File: src/rtl/riscv_mem_wb_stage_pkg.sv
// Shared widths for the MEM/WB stage and the packed payload width helper.
package riscv_mem_wb_stage_pkg;

    localparam int RegAddrBus = 5;
    localparam int MemAddrBus = 32;
    localparam int DataBus    = 32;

    // Payload order is {rd_idx, rd_we, data_addr, data_re, wb_data}
    function automatic int mem_wb_payload_w(input int reg_aw, input int addr_w, input int data_w);
        return reg_aw + 1 + addr_w + 1 + data_w;
    endfunction

    localparam int MemWbPayloadW = mem_wb_payload_w(RegAddrBus, MemAddrBus, DataBus);

endpackage

File: src/rtl/riscv_pipe_fifo.sv
// Generic 1- or 2-entry valid/ready skid buffer with flush; head entry is always the oldest.
module riscv_pipe_fifo #(
    parameter int W     = 8,
    parameter int DEPTH = 2
) (
    input  logic         clk,
    input  logic         rst,
    input  logic         flush,
    input  logic         in_valid,
    output logic         in_ready,
    input  logic [W-1:0] in_data,
    output logic         out_valid,
    input  logic         out_ready,
    output logic [W-1:0] out_data,
    output logic [1:0]   occ
);

    logic [W-1:0] head_q;
    logic [W-1:0] tail_q;
    logic [1:0]   occ_q;
    logic         push;
    logic         pop;

    generate
        if (DEPTH == 2) begin : g_depth2
            assign in_ready = (occ_q < 2'd2);
        end else if (DEPTH == 1) begin : g_depth1
            // Pass-through ready lets a full single slot swap entries every cycle
            assign in_ready = (occ_q == 2'd0) || out_ready;
        end else begin : g_bad_depth
            $error("riscv_pipe_fifo: DEPTH must be 1 or 2");
        end
    endgenerate

    assign out_valid = (occ_q != 2'd0);
    assign push      = in_valid && in_ready && !flush;
    assign pop       = out_valid && out_ready && !flush;
    assign out_data  = head_q;
    assign occ       = occ_q;

    always_ff @(posedge clk or negedge rst) begin
        if (!rst) begin
            occ_q  <= 2'd0;
            head_q <= '0;
            tail_q <= '0;
        end else if (flush) begin
            occ_q <= 2'd0;
        end else begin
            case ({push, pop})
                2'b10: begin
                    if (occ_q == 2'd0) head_q <= in_data;
                    else               tail_q <= in_data;
                    occ_q <= occ_q + 2'd1;
                end
                2'b01: begin
                    head_q <= tail_q;
                    occ_q  <= occ_q - 2'd1;
                end
                2'b11: begin
                    if (occ_q == 2'd1) begin
                        head_q <= in_data;
                    end else begin
                        head_q <= tail_q;
                        tail_q <= in_data;
                    end
                end
                default: ;
            endcase
        end
    end

endmodule

File: src/rtl/riscv_mem_wb_stage.sv
// MEM/WB pipeline stage: packs the payload into riscv_pipe_fifo and zero-masks bubbles.
// Optional stall/bubble counters are built when RISCV_MEMWB_PERF_EN is defined.
module riscv_mem_wb_stage
    import riscv_mem_wb_stage_pkg::*;
#(
    parameter int REG_AW = RegAddrBus,
    parameter int ADDR_W = MemAddrBus,
    parameter int DATA_W = DataBus,
    parameter int DEPTH  = 2,
    parameter int CNT_W  = 32
) (
    input  logic              clk,
    input  logic              rst,
    input  logic              flush,
    input  logic              in_valid,
    output logic              in_ready,
    input  logic [REG_AW-1:0] rd_idx_i,
    input  logic              rd_we_i,
    input  logic [ADDR_W-1:0] data_addr_i,
    input  logic              data_re_i,
    input  logic [DATA_W-1:0] wb_data_i,
    output logic              out_valid,
    input  logic              out_ready,
    output logic [REG_AW-1:0] rd_idx_o,
    output logic              rd_we_o,
    output logic [ADDR_W-1:0] data_addr_o,
    output logic              data_re_o,
    output logic [DATA_W-1:0] wb_data_o,
    output logic [1:0]        occ_o,
    output logic [CNT_W-1:0]  stall_cnt_o,
    output logic [CNT_W-1:0]  bubble_cnt_o
);

    localparam int PW = mem_wb_payload_w(REG_AW, ADDR_W, DATA_W);

    logic [PW-1:0] in_payload;
    logic [PW-1:0] head_payload;
    logic [PW-1:0] out_payload;

    assign in_payload = {rd_idx_i, rd_we_i, data_addr_i, data_re_i, wb_data_i};

    riscv_pipe_fifo #(
        .W     (PW),
        .DEPTH (DEPTH)
    ) u_fifo (
        .clk       (clk),
        .rst       (rst),
        .flush     (flush),
        .in_valid  (in_valid),
        .in_ready  (in_ready),
        .in_data   (in_payload),
        .out_valid (out_valid),
        .out_ready (out_ready),
        .out_data  (head_payload),
        .occ       (occ_o)
    );

    // Bubbles must never present rd_we_o=1 to the register file
    assign out_payload = head_payload & {PW{out_valid}};
    assign {rd_idx_o, rd_we_o, data_addr_o, data_re_o, wb_data_o} = out_payload;

`ifdef RISCV_MEMWB_PERF_EN
    logic [CNT_W-1:0] stall_q;
    logic [CNT_W-1:0] bubble_q;

    function automatic logic [CNT_W-1:0] sat_inc(input logic [CNT_W-1:0] v);
        return (&v) ? v : v + 1'b1;
    endfunction

    always_ff @(posedge clk or negedge rst) begin
        if (!rst) begin
            stall_q  <= '0;
            bubble_q <= '0;
        end else begin
            if (out_valid && !out_ready) stall_q <= sat_inc(stall_q);
            if (!out_valid)              bubble_q <= sat_inc(bubble_q);
        end
    end

    assign stall_cnt_o  = stall_q;
    assign bubble_cnt_o = bubble_q;
`else
    assign stall_cnt_o  = '0;
    assign bubble_cnt_o = '0;
`endif

endmodule

File: config.mk
export PLATFORM = ihp-sg13g2
export DESIGN_NAME = riscv_mem_wb_stage
export DESIGN_NICKNAME = d
export VERILOG_FILES = /design/src/rtl/riscv_mem_wb_stage_pkg.sv /design/src/rtl/riscv_pipe_fifo.sv /design/src/rtl/riscv_mem_wb_stage.sv
export SDC_FILE = /design/constraint.sdc
export NUM_CORES = 1
export LEC_CHECK = 0
export ABC_CLOCK_PERIOD_IN_PS = 1100
export BUFFER_PORTS_ARGS = -buffer_cell sg13g2_buf_4
export CORE_ASPECT_RATIO = 1.2
export CORE_MARGIN = 20
export CORE_UTILIZATION = 31
export CTS_BUF_LIST = sg13g2_buf_8
export CTS_CLUSTER_DIAMETER = 60
export DETAILED_ROUTE_END_ITERATION = 16
export PLACE_DENSITY_LB_ADDON = 0.2
export SLEW_MARGIN = 20
export SYNTH_ARGS = -nofsm -noshare
export SYNTH_HDL_FRONTEND = slang
export SYNTH_SLANG_ARGS = --single-unit
File: constraint.sdc
create_clock -name clk -period 1.1 [get_ports clk]
set_clock_uncertainty 0.15 [all_clocks]
set_input_delay 0.055 -clock clk [delete_from_list [all_inputs] [get_ports clk]]
set_output_delay 0.055 -clock clk [all_outputs]
set_load 0.05 [all_outputs]
==> run summary, run 1 <==
For the worst-skew pair, the clock arrives at the later sink with an insertion delay of 0.30 ns. The final critical-path setup slack was -0.1768 ns. Cell at the root of the clock tree: buf_8. The tool flagged a number of max-cap violations equal to 0. At the worst endpoint, the required time is 0.89 ns. In the global route stage, overall resource usage came out at 6.787%. Wire length after detailed routing: 29140 um. The main flop type after synthesis is dfrbpq_1. The number of clock sinks was 144; the max-fanout violation count was 1. Height of the chip: 257.5 um. The number of inserted filler cells in the final layout was 2108. The final critical path takes up 116.1% of the cycle.

Setup violations remaining at the end of the flow were counted as 215. Once layout is complete, the utilization of the core stands at 50.24%. Tap cell count: 0. The worst setup path is captured at an output pin. Yosys attributes the largest share of cell area to dfrbpq_1 58%, mux2_1 11%, nand2_1 8.6%.

The worst pin sits at a relative slew slack of 91.14%. Power comes to 17420 uW. Along the worst path, the maximum fanout reaches 8. In this run the cell area measured after placement is 15390 um^2.

The leakage component of the power was 1.412 uW; the number of DRC markers in iteration 0 was 188. The worst hold slack after final layout is 0.04023 ns, and the clock-pin slew reported for the worst setup and hold paths after clock tree synthesis is 0.03 ns. No sink is reached through more buffers than the 3 on the longest clock path. TritonCTS built the clock tree.

The floorplan row count is 56. The total number of yosys warnings is 1, and the area of the die is 56970 um^2. Synthesis inferred 144 register bits. In this run the register-to-register setup slack is -0.16 ns. Summing every instance area after synthesis gives 12220 um^2.

The path category of the worst min-delay check is in -> reg. The run gives 5949 as the number of global-route vias before repair. 0 antenna diodes ended up in the layout.

The clock tree synthesis step divided the H-tree into 5 levels. In the final layout, the share of cells above drive strength 1 is 36.31%. The number of unique standard cell types used by synthesis came out at 21. Maximum number of pins on one net before global-route repair: 17.

The final reports fail on max-fanout violations, negative setup slack. In this run the power density over the cells is 905.4 nW/um^2. The number of I/O port buffers is 150.

Averaged over all synthesized cells, the footprint is 19.55 um^2. Mean routed wirelength per cell: 29.22 um. Setup repair after global routing could not meet its margin everywhere. In the routed design, unresolved DRC markers number 0. After detailed routing, the number of vias per cell comes to 5.350. The max-slew violation total from the final report came out at 0. TritonCTS created 49 clock buffers. The largest total area in the synthesized netlist belongs to dfrbpq_1.

The via count came out at 5334. The critical path is of the reg -> out type. The slew at the pin with the worst max-slew slack is 0.2222 ns, and the register area share after synthesis is 57.74%. The share of synthesized area in the top cell type comes to 57.74%.

For this configuration, the core starts out at a cell density of 31.90%. In this run the standard cell core region covers 38310 um^2. The first global-routing pass estimated 43770 um of wire. The number of antenna violations at the first check in global routing is 0. The placer congestion estimate came out at 0.5627. Subtracting the final worst setup slack from the clock period gives 1.277 ns.

Before antenna repair, the detailed router went through 4 iterations. The number of nets in the final layout is 1059. Compared with the post-synthesis result, the final layout area differs by 57.48%. The total overflow left after global routing is 0. The run finished, with violations left.

At the worst endpoint, the arrival time is 1.07 ns. The horizontal extent of the die was 221.2 um. The commonest cells after synthesis are 144 x dfrbpq_1, 144 x nand2_1, 72 x a22oi_1, 71 x and2_1, 71 x mux2_1.

The run gives 22390 um as the placed wire-length estimate. The logs give 215 for the number of I/O pins and 0 for the hold violation count in the final report. The run gives 0 as the remaining antenna violation count after routing. The timing-limited maximum frequency was 0.7832 GHz.

The worst-case vdd ir drop was 10230 uV. Critical path startpoint category: a flip-flop. Summing all non-filler instances in the final layout gives an area of 19240 um^2.

Synthesis handed over a netlist of 625 instances.
what timing repair did:
action | CTS | global route
hold buffers | 75 | 0
setup buffers | 9 | 8
endpoints found under the setup margin | 208 | 214
pin swaps | 17 | 6
resized for setup | 77 | 45
hold endpoints to repair | 155 | 0
sequential cells by signal, indices dropped and copies added, names as in the netlist:
signal           flops
u_fifo.tail_q       71
u_fifo.out_data     71
u_fifo.occ           2
layout make-up:
cell class / count / area, um^2 / share of cell area, %
flip-flops and latches: 144 / 7058 / 36.68
repair buffers: 348 / 6329 / 32.89
multi-input cells: 373 / 4121 / 21.41
clock buffers: 49 / 1156 / 6.006
tie cells: 64 / 464.5 / 2.414
clock inverters: 16 / 87.09 / 0.4526
inverters: 3 / 29.03 / 0.1509
critical path, stage by stage (launching register included):
cell and delay, ns:
dfrbpq_2 0.19, buf_8 0.08, nor2_2 0.08, inv_4 0.06, buf_8 0.09, buf_8 0.08, and2_2 0.10, buf_8 0.09
layout by cell type, fill, tap and decap left out:
master	synthesis	routed
buf_1	64	32
nand2_2	0	37
dfrbpq_2	0	2
a22oi_1	72	72
nand2_1	144	107
tielo	1	64
nor2b_1	2	1
nor4_2	1	1
and2_1	71	49
buf_16	7	27
a21oi_2	0	1
nor2_2	1	1
nand2b_1	3	3
nand2b_2	1	1
o21ai_1	2	2
inv_4	0	2
dfrbpq_1	144	142
nor2b_2	0	1
nor3_2	1	1
and2_2	0	22
buf_8	3	123
mux2_1	71	70
inv_2	0	1
dlygate4sd3_1	0	75
a21oi_1	3	2
inv_1	3	16
buf_4	15	116
buf_2	15	24
mux2_2	1	2
worst paths after layout:
kind | from | endpoint | depth (start not counted)
max | u_fifo.occ[1]$_DFFE_PN0P_ | wb_data_o[7] | 7
min | out_ready | u_fifo.out_data[31]$_DFFE_PN0P_ | 6
max reg2reg | u_fifo.occ[0]$_DFFE_PN0P_ | u_fifo.tail_q[47]$_DFFE_PN0P_ | 8
min reg2reg | u_fifo.out_data[22]$_DFFE_PN0P_ | u_fifo.out_data[22]$_DFFE_PN0P_ | 2
max in group asynchronous | rst | u_fifo.out_data[2]$_DFFE_PN0P_ | 4
min in group asynchronous | rst | u_fifo.tail_q[67]$_DFFE_PN0P_ | 2
routing by layer:
layer   global-route usage [%]  wire length, um  part of all wire (%)  vias up
Metal1                       -                -                     -     2830
Metal2                   17.00            16190                    56     2462
Metal5                       0                0                     0        -
Metal3                   10.64            12600                    43       42
Metal4                  0.1938              342                   1.2        0
stage by stage:
step / TNS (ns) / setup WS (ns) / std cells
floorplan: -9.204 / -0.1029 / 688
global placement: -14.96 / -0.1361 / 841
detailed placement: -16.71 / -0.1615 / 841
CTS: -31.17 / -0.2094 / 990
global route: -45.06 / -0.2791 / 997
finish: -28.79 / -0.1768 / 997
where the power goes:
group	switching, uW	internal, uW
registers	457	8780
clock network	1700	3300
logic	1490	1690
total	3650	13800
cells by family (layout without fill, tap and decap cells):
family,after synthesis,after routing,synth area share [%]
other,1,64,0.05940
and+or+nand+nor,224,224,14.72
AOI/OAI and AO/OA,77,77,6.765
muxes,72,72,10.71
buffers and inverters,107,416,10.01
DFF,144,144,57.74
(Power assumes the default switching activity.)
==> inputs of run 2 (changes only) <==
--- a/config.mk
+++ b/config.mk
@@ -5,7 +5,7 @@
 export SDC_FILE = /design/constraint.sdc
 export NUM_CORES = 1
 export LEC_CHECK = 0
-export ABC_CLOCK_PERIOD_IN_PS = 1100
+export ABC_CLOCK_PERIOD_IN_PS = 1200
 export BUFFER_PORTS_ARGS = -buffer_cell sg13g2_buf_4
 export CORE_ASPECT_RATIO = 1.2
 export CORE_MARGIN = 20
@@ -13,8 +13,8 @@
 export CTS_BUF_LIST = sg13g2_buf_8
 export CTS_CLUSTER_DIAMETER = 60
 export DETAILED_ROUTE_END_ITERATION = 16
+export GPL_TIMING_DRIVEN = 1
 export PLACE_DENSITY_LB_ADDON = 0.2
-export SLEW_MARGIN = 20
 export SYNTH_ARGS = -nofsm -noshare
 export SYNTH_HDL_FRONTEND = slang
 export SYNTH_SLANG_ARGS = --single-unit
==> constraint.sdc (replaced) <==
create_clock -name clk -period 1.2 [get_ports clk]
set_clock_uncertainty 0.15 [all_clocks]
set_input_delay 0.06 -clock clk [delete_from_list [all_inputs] [get_ports clk]]
set_output_delay 0.06 -clock clk [all_outputs]
set_load 0.05 [all_outputs]
==> run summary, run 2 (synthesis gave the netlist of run 1 again) <==
The number of buffers between clock root and the deepest sink was 3 (unchanged). In the layout the commonest cells are 142 x dfrbpq_1, 132 x buf_8, 104 x buf_4, 98 x nand2_2, 75 x dlygate4sd3_1. The final setup TNS is -13.46 ns (+15.32 ns).

The run gives 31.90% (unchanged) as the starting density of the core. The most frequent standard cell in the layout excluding fill and tap cells was dfrbpq_1. For the routed length on Metal4, the log shows 135 um (-61%). TritonCTS built the clock tree. The run gives 1.23 ns (+0.34 ns) as the worst path required time.

The via density per instance is 5.341 (-0.18%), and the switching share of power is 21.28% (+0.34 points). Setup repair after global routing could not meet its margin everywhere. Slew at the pin with the worst max-slew slack: 0.2346 ns (+0.01237 ns). The ratio of total power to cell area works out to 818.4 nW/um^2 (-9.6%).

The tools report the number of I/O pins as 215 (unchanged). Cell at the root of the clock tree: buf_8. For the total congestion overflow, the log shows 0 (unchanged). The checks that failed: max-fanout violations, negative setup slack.

The number of antenna violations at the first check in global routing is 0 (unchanged). The clock power share was 28.5% (-0.2 points). The number of clock sinks is 144 (unchanged), and the tap cell count is 0 (unchanged). The logs give 90.65% (-0.49 points) for the worst relative slew slack and 14720 um^2 (-4.3%) for the cell area after placement. The first-pass GRT wire length was 43690 um (-0.18%). The max-slew violation total from the final report is 0 (unchanged), and the number of nets in the final layout is 1066 (+0.66%). The logs give 2030 (-3.7%) for the number of inserted filler cells in the final layout and 3452 uW (-5.4%) for the power spent charging and discharging nets. The critical path in this run is classified as reg -> reg. The total routed wire length on the Metal2 layer was 16960 um (+4.8%).

Path category of the worst min-delay check: reg -> reg. The first-pass detailed-route iteration total came out at 6 (+2). The critical path startpoint category is a flip-flop. The number of I/O port buffers came out at 150 (unchanged). The horizontal extent of the die was 221.2 um (unchanged); the clock-pin slew reported for the worst setup and hold paths after clock tree synthesis was 0.03 ns (about the same). The critical path's largest stage delay came out at 0.24 ns (+0.05 ns). The fraction of layout cells with a size suffix above 1 was 41.43% (+5.1 points); the timing-limited maximum frequency was 0.7252 GHz. Relative to the synthesized area, the layout overhead comes to 62.15%.

The hold violation count in the final report came out at 0 (unchanged). The number of DRC markers in iteration 0 is 165 (-12%), and the count of antenna diodes in the layout is 0 (unchanged). The placer congestion estimate is 0.5453 (-3.1%). The height of the chip came out at 257.5 um (unchanged). The flow ran to the end, but the final reports show violations. For the worst-case vdd ir drop, the log shows 12170 uV (+19%).

The placed wire-length estimate was 22020 um (-1.6%). Total CTS buffers: 49 (unchanged). The area of the die is 56970 um^2 (unchanged). The run gives 5956 (+0.12%) as the number of global-route vias before repair. For this design, the slowest cell found on the critical path is mux2_2. Leakage component of the power: 1.397 uW (-1.0%). The run gives 38310 um^2 (unchanged) as the placeable core region. The wire length after detailed routing was 29500 um (+1.3%).

The part of the total power dissipated in combinational logic is 19.2% (+0.9 points), and the critical-path maximum fanout is 7 (-1). The length of routed Metal3 wiring is 12410 um (-1.5%), and the number of remaining DRC errors is 0 (unchanged). The maximum number of pins on one net before global-route repair was 17 (unchanged). The global routing usage summed across all routing layers came out at 6.799% (+0.012 points). The final critical-path setup slack was -0.1788 ns (-0.002063 ns); the minimum clock period was 1.379 ns.

The floorplan row count is 56 (unchanged). The data arrival time of the worst path is 1.41 ns (+0.34 ns). The critical path goes through buf_8 > nor2_2 > buf_1 > buf_2 > mux2_2 > buf_16 > buf_1 > buf_2 > nand2_2 > nand2_1.

Insertion delay of the later-clocked pin in the worst-skew pair: 0.31 ns (about the same). Max-fanout violation count: 1 (unchanged). The internal cell power is 12760 uW (-7.3%), and the depth of the CTS H-tree is 5 (unchanged). Post-route cell area: 19820 um^2 (+3.0%). The run gives 5362 (+0.52%) as the via count. Final setup violation count: 170 (-21%).

The mean routed wirelength per cell was 29.39 um (+0.56%); the reported max-cap violation count was 0 (unchanged). The final critical path takes up 114.9% of the cycle. Remaining antenna violation count after routing: 0 (unchanged). STA classifies the critical path endpoint as a flip-flop. The run gives 52.3% (-0.7 points) as the share of power burned in registers.
## run 2: cell count changes in the layout (fill, tap and decap cells not counted), sizes merged
cell and delta:
buf +7
## run 2: path summary, 6_finish.rpt
path,endpoint,slack [ns],from,cells after the start
worst max-delay path,u_fifo.out_data[61]$_DFFE_PN0P_,-0.18,u_fifo.occ[1]$_DFFE_PN0P_,10
worst min-delay path,u_fifo.out_data[33]$_DFFE_PN0P_,0.13,u_fifo.out_data[33]$_DFFE_PN0P_,2
worst max register to register,u_fifo.out_data[61]$_DFFE_PN0P_,-0.18,u_fifo.occ[1]$_DFFE_PN0P_,10
worst min register to register,u_fifo.out_data[33]$_DFFE_PN0P_,0.13,u_fifo.out_data[33]$_DFFE_PN0P_,2
max in group asynchronous,u_fifo.tail_q[55]$_DFFE_PN0P_,0.27,rst,4
min in group asynchronous,u_fifo.tail_q[70]$_DFFE_PN0P_,0.32,rst,3
## run 2: power by group through the flow
stage	Sequential [uW]	Combinational [uW]	Clock, uW
finish	8490	3110	4610
CTS	8450	2740	4660
global placement	8460	2220	0
detailed placement	8490	2260	0
floorplan	8350	1530	0
global route	8580	3320	4930
## run 2: layout make-up
class	instances	area, um^2	area share (%)
clock inverter	16	87.09	0.4395
inverter	3	23.59	0.1190
clock buffer	49	1156	5.833
timing repair buffer	355	6704	33.83
multi-input combinational	373	4322	21.81
sequential	144	7058	35.62
tie	64	464.5	2.344
## run 2: routing by layer
layer   global-route usage (%)  share of wire (%)  vias to the layer above
Metal4                       0               0.46                        0
Metal1                       -                  -                     2847
Metal2                   17.70                 57                     2490
Metal5                       0                  0                        -
Metal3                   10.29                 42                       25
## run 2: metrics by stage
step / cells / worst slack (ns) / total power, uW / hold WS, ns / util [%]
floorplan: 688 / -0.002893 / 9886 / -0.03732 / -
detailed placement: 827 / -0.05958 / 10750 / 0.07393 / 38.44
finish: 1004 / -0.1788 / 16220 / 0.1277 / 51.73
CTS: 985 / -0.1295 / 15850 / 0.1284 / 47.59
global placement: 827 / -0.01989 / 10680 / 0.06735 / 38.44
global route: 1004 / -0.2316 / 16820 / 0.1385 / 51.73
## run 2: timing repair
item	CTS	global route
setup buffers	19	19
pin swaps	27	9
setup endpoints to repair	182	212
endpoints found under the hold margin	159	0
hold buffers	75	0
gates resized for setup	107	198
## run 2: critical path: cells and delay by family, from the launching register on
| family | cells | cell delay [ns] |
|---|---|---|
| buffers and inverters | 6 | 0.53 |
| DFF | 1 | 0.19 |
| and+or+nand+nor | 3 | 0.16 |
| muxes | 1 | 0.24 |
==> inputs of run 3 (changes only) <==
--- a/config.mk
+++ b/config.mk
@@ -5,15 +5,15 @@
 export SDC_FILE = /design/constraint.sdc
 export NUM_CORES = 1
 export LEC_CHECK = 0
+export ABC_AREA = 1
 export ABC_CLOCK_PERIOD_IN_PS = 1200
 export BUFFER_PORTS_ARGS = -buffer_cell sg13g2_buf_4
 export CORE_ASPECT_RATIO = 1.2
 export CORE_MARGIN = 20
-export CORE_UTILIZATION = 31
+export CORE_UTILIZATION = 54
 export CTS_BUF_LIST = sg13g2_buf_8
 export CTS_CLUSTER_DIAMETER = 60
 export DETAILED_ROUTE_END_ITERATION = 16
-export GPL_TIMING_DRIVEN = 1
 export PLACE_DENSITY_LB_ADDON = 0.2
 export SYNTH_ARGS = -nofsm -noshare
 export SYNTH_HDL_FRONTEND = slang
==> run summary, run 3 <==
The run gives 0.04887 ns (-0.07887 ns) as the worst hold slack after final layout. The library cell contributing the largest single delay on the critical path was dfrbpq_2. The starting density of the core was 55.34% (+23 points). The tools report the worst path required time as 1.23 ns (about the same).

Setup repair after global routing could not meet its margin everywhere. By startpoint and endpoint, the worst setup path is classified as reg -> reg. The via density per instance is 6.564 (+23%).

The number of antenna violations at the first check in global routing is 0 (unchanged). The run gives -27.06 ns (-13.59 ns) as the final setup TNS. Most frequent standard cell in the layout excluding fill and tap cells: buf_8. The tools report the floorplan row count as 44 (-21%). The logs give 7608 (+42%) for the via count and 22250 um^2 (+12%) for the post-route cell area.

The library cells used most frequently in the layout, excluding fill and tap cells, are 152 x buf_8, 142 x dfrbpq_1, 110 x nor2b_2, 86 x buf_4. By count the netlist is led by 144 x dfrbpq_1, 122 x nor2b_1, 92 x a21oi_1, 77 x nand2_1, 75 x nand3_1. The number of I/O port buffers is 150 (unchanged), and the power spent charging and discharging nets is 4368 uW (+27%).

The tools report the depth of the CTS H-tree as 5 (unchanged). Height of the chip: 210.2 um (-18%). The critical path endpoint category was a flip-flop. The worst flop-to-flop path startpoint is u_fifo.occ[1]$_DFFE_PN0P_.

The wire length after detailed routing was 44240 um (+50%); the tap cell count was 0 (unchanged). The first-pass detailed-route iteration total was 4 (-2); the data arrival time of the worst path was 1.49 ns (+0.08 ns). The part of the cycle the worst path needs came out at 121.7% (+6.8 points). The path class of the tightest hold or removal check is in -> reg.

The tools report the number of global-route vias before repair as 6959 (+17%). The placed wire-length estimate is 21810 um (-0.96%), and the mean routed wirelength per cell is 38.17 um (+30%). TritonCTS built the clock tree.

The cell area after placement is 15890 um^2 (+7.9%). Yosys attributes the largest share of cell area to dfrbpq_1 54%, nor2b_1 8.5%, mux2_1 7.1%. The tools report the final setup violation count as 209 (+23%). The share of power burned in registers came out at 48.9% (-3.4 points).

The checks that failed: max-fanout violations, negative setup slack. The register area share after synthesis is 54.13% (-3.6 points). The tools report the count of antenna diodes in the layout as 0 (unchanged). The cell at the root of the clock tree was buf_8.

For the hold violation count in the final report, the log shows 0 (unchanged). The clock-pin slew reported for the worst setup and hold paths after clock tree synthesis came out at 0.03 ns (about the same). The tools report the placer congestion estimate as 0.6159 (+13%). The post-synthesis register bit count works out to 144 (unchanged).

The worst setup path is launched from a flip-flop. The run gives 1221 (+15%) as the number of nets in the final layout. The tools report the number of clock sinks as 144 (unchanged). The minimum clock period was 1.460 ns (+0.08164 ns); the horizontal extent of the die was 181.8 um (-18%). The worst min-delay path startpoint was flush. The slew at the pin with the worst max-slew slack was 0.2721 ns (+0.03759 ns); the final critical-path setup slack was -0.2605 ns (-0.08164 ns).

The fraction of layout cells with a size suffix above 1 came out at 44.95% (+3.5 points). The part of the total power dissipated in combinational logic is 25.1% (+5.9 points), and the internal cell power is 14120 uW (+11%). The run gives 0 (unchanged) as the remaining antenna violation count after routing.

The tools report the number of unique standard cell types used by synthesis as 21 (unchanged). For the maximum number of pins on one net before global-route repair, the log shows 17 (unchanged). The tools report the clock power share as 25.9% (-2.6 points). The run gives 0.4261 uW (-70%) as the leakage component of the power. The reported max-cap violation count is 0 (unchanged), and the number of I/O pins is 215 (unchanged). The logs give 13030 um^2 (+6.7%) for the cell area after synthesis and 38210 um^2 (-33%) for the area of the die. The logs give 12350 uV (+1.5%) for the worst-case vdd ir drop and 49 (unchanged) for the total CTS buffers. The tools report the timing-limited maximum frequency as 0.6847 GHz (-5.6%). Most numerous cell in the Yosys netlist: dfrbpq_1. The portion of synthesized cell area occupied by the leading cell type is 54.13% (-3.6 points). The run finished, with violations left. The tools report the number of DRC markers in iteration 0 as 746 (+350%). The average cell area after synthesis is 17.31 um^2 (-11%).

Critical-path maximum fanout: 8 (+1). dfrbpq_1 takes more of the synthesized area than any other cell. The max-fanout violation count came out at 1 (unchanged).

Walking the worst path, the cells encountered are nor2_2 > buf_1 > nor2_2 > nand3_1 > buf_8 > buf_1 > buf_8 > nor2_1 > a21oi_1 > nand2_1. The logs give 753 (+20%) for the cell count after synthesis and 0 (unchanged) for the number of remaining DRC errors. The total congestion overflow is 0 (unchanged), and the max-slew violation total from the final report is 0 (unchanged). The number of buffers between clock root and the deepest sink was 3 (unchanged); the signed area change from the synthesized netlist to the final layout was 70.71%. Main flop type after synthesis: dfrbpq_1.

The global routing usage summed across all routing layers came out at 11.94% (+5.1 points). The logs give 23550 um^2 (-39%) for the placeable core region and 52080 um (+19%) for the first-pass GRT wire length. The switching share of power is 23.62% (+2.3 points), and the total number of yosys warnings is 1 (unchanged). The worst relative slew slack was 89.15% (-1.5 points). The ratio of total power to cell area came out at 831.1 nW/um^2 (+1.5%).

Insertion delay of the later-clocked pin in the worst-skew pair: 0.30 ns (about the same). Timing startpoint of the critical path: u_fifo.occ[1]$_DFFE_PN0P_. Critical path's largest stage delay: 0.20 ns (-0.04 ns).
[run 3: cell count changes after synthesis, sizes merged, moves of 25 or more]
| cell | before | now |
|---|---|---|
| nor2 | 1 | 43 |
| inv | 3 | 28 |
| a21oi | 3 | 92 |
| and2 | 71 | 0 |
| nor2b | 2 | 122 |
| nand2 | 144 | 78 |
| a22oi | 72 | 0 |
| nand3 | 0 | 75 |
[run 3: logic make-up after synthesis]
group                  after synthesis  synth area share (%)
AO/OA/AOI/OAI                       93                 6.474
XOR/XNOR                             1                0.1114
buffers and inverters              141                 11.33
flip-flops                         144                 54.13
multiplexers                        51                 7.100
other                                1               0.05569
AND/OR/NAND/NOR                    322                 20.80
[run 3: final cells by class]
| type | count | area [um^2] |
|---|---|---|
| tie | 64 | 464.5 |
| fill | 398 | 1303 |
| inverter | 28 | 197.8 |
| clock inverter | 16 | 87.09 |
| clock buffer | 49 | 1156 |
| sequential | 144 | 7058 |
| multi-input combinational | 467 | 5291 |
| timing repair buffer | 391 | 7994 |
[run 3: critical path, delay by kind of cell (launching register included)]
kind | cells | cell delay, ns
AO/OA/AOI/OAI | 1 | 0.09
flip-flops | 1 | 0.20
AND/OR/NAND/NOR | 5 | 0.46
buffers and inverters | 4 | 0.45
[run 3: what timing repair did]
action | in CTS | in global routing
gates resized for setup | 280 | 195
setup endpoints to repair | 199 | 215
cloned | 0 | 0
setup buffers | 13 | 24
hold buffers | 75 | 0
hold endpoints to repair | 159 | 0
pin swaps | 13 | 22
[run 3: path summary, 6_finish.rpt]
path	to	slack, ns	cells past startpoint
max	u_fifo.out_data[10]$_DFFE_PN0P_	-0.26	10
min	u_fifo.occ[1]$_DFFE_PN0P_	0.05	7
max reg2reg	u_fifo.out_data[10]$_DFFE_PN0P_	-0.26	10
min reg2reg	u_fifo.tail_q[68]$_DFFE_PN0P_	0.16	2
max in group asynchronous	u_fifo.out_data[36]$_DFFE_PN0P_	0.04	5
min in group asynchronous	u_fifo.tail_q[37]$_DFFE_PN0P_	0.22	2
[run 3: routing by layer]
| layer | global-route usage (%) | up-vias | wire [um] |
|---|---|---|---|
| Metal4 | 0.5129 | 2 | 4291 |
| Metal5 | 0 | - | 1 |
| Metal2 | 32.61 | 3804 | 24020 |
| Metal3 | 16.59 | 541 | 15920 |
| Metal1 | - | 3261 | - |
[run 3: power groups by stage]
| stage | Sequential (uW) | Combinational [uW] | Clock, uW |
|---|---|---|---|
| global route | 9130 | 4840 | 4990 |
| finish | 9050 | 4650 | 4790 |
| global placement | 8870 | 2870 | 0 |
| CTS | 8880 | 3700 | 4620 |
| floorplan | 8750 | 2200 | 0 |
| detailed placement | 8910 | 2960 | 0 |
[run 3: per-stage QoR]
step | power (uW) | util [%] | std cells | worst slack [ns]
floorplan | 10950 | - | 816 | -0.03044
global placement | 11740 | 67.36 | 983 | -0.02860
detailed placement | 11870 | 67.45 | 986 | -0.09615
CTS | 17200 | 87.94 | 1139 | -0.1241
global route | 18960 | 94.47 | 1159 | -0.3158
finish | 18490 | 94.47 | 1159 | -0.2605
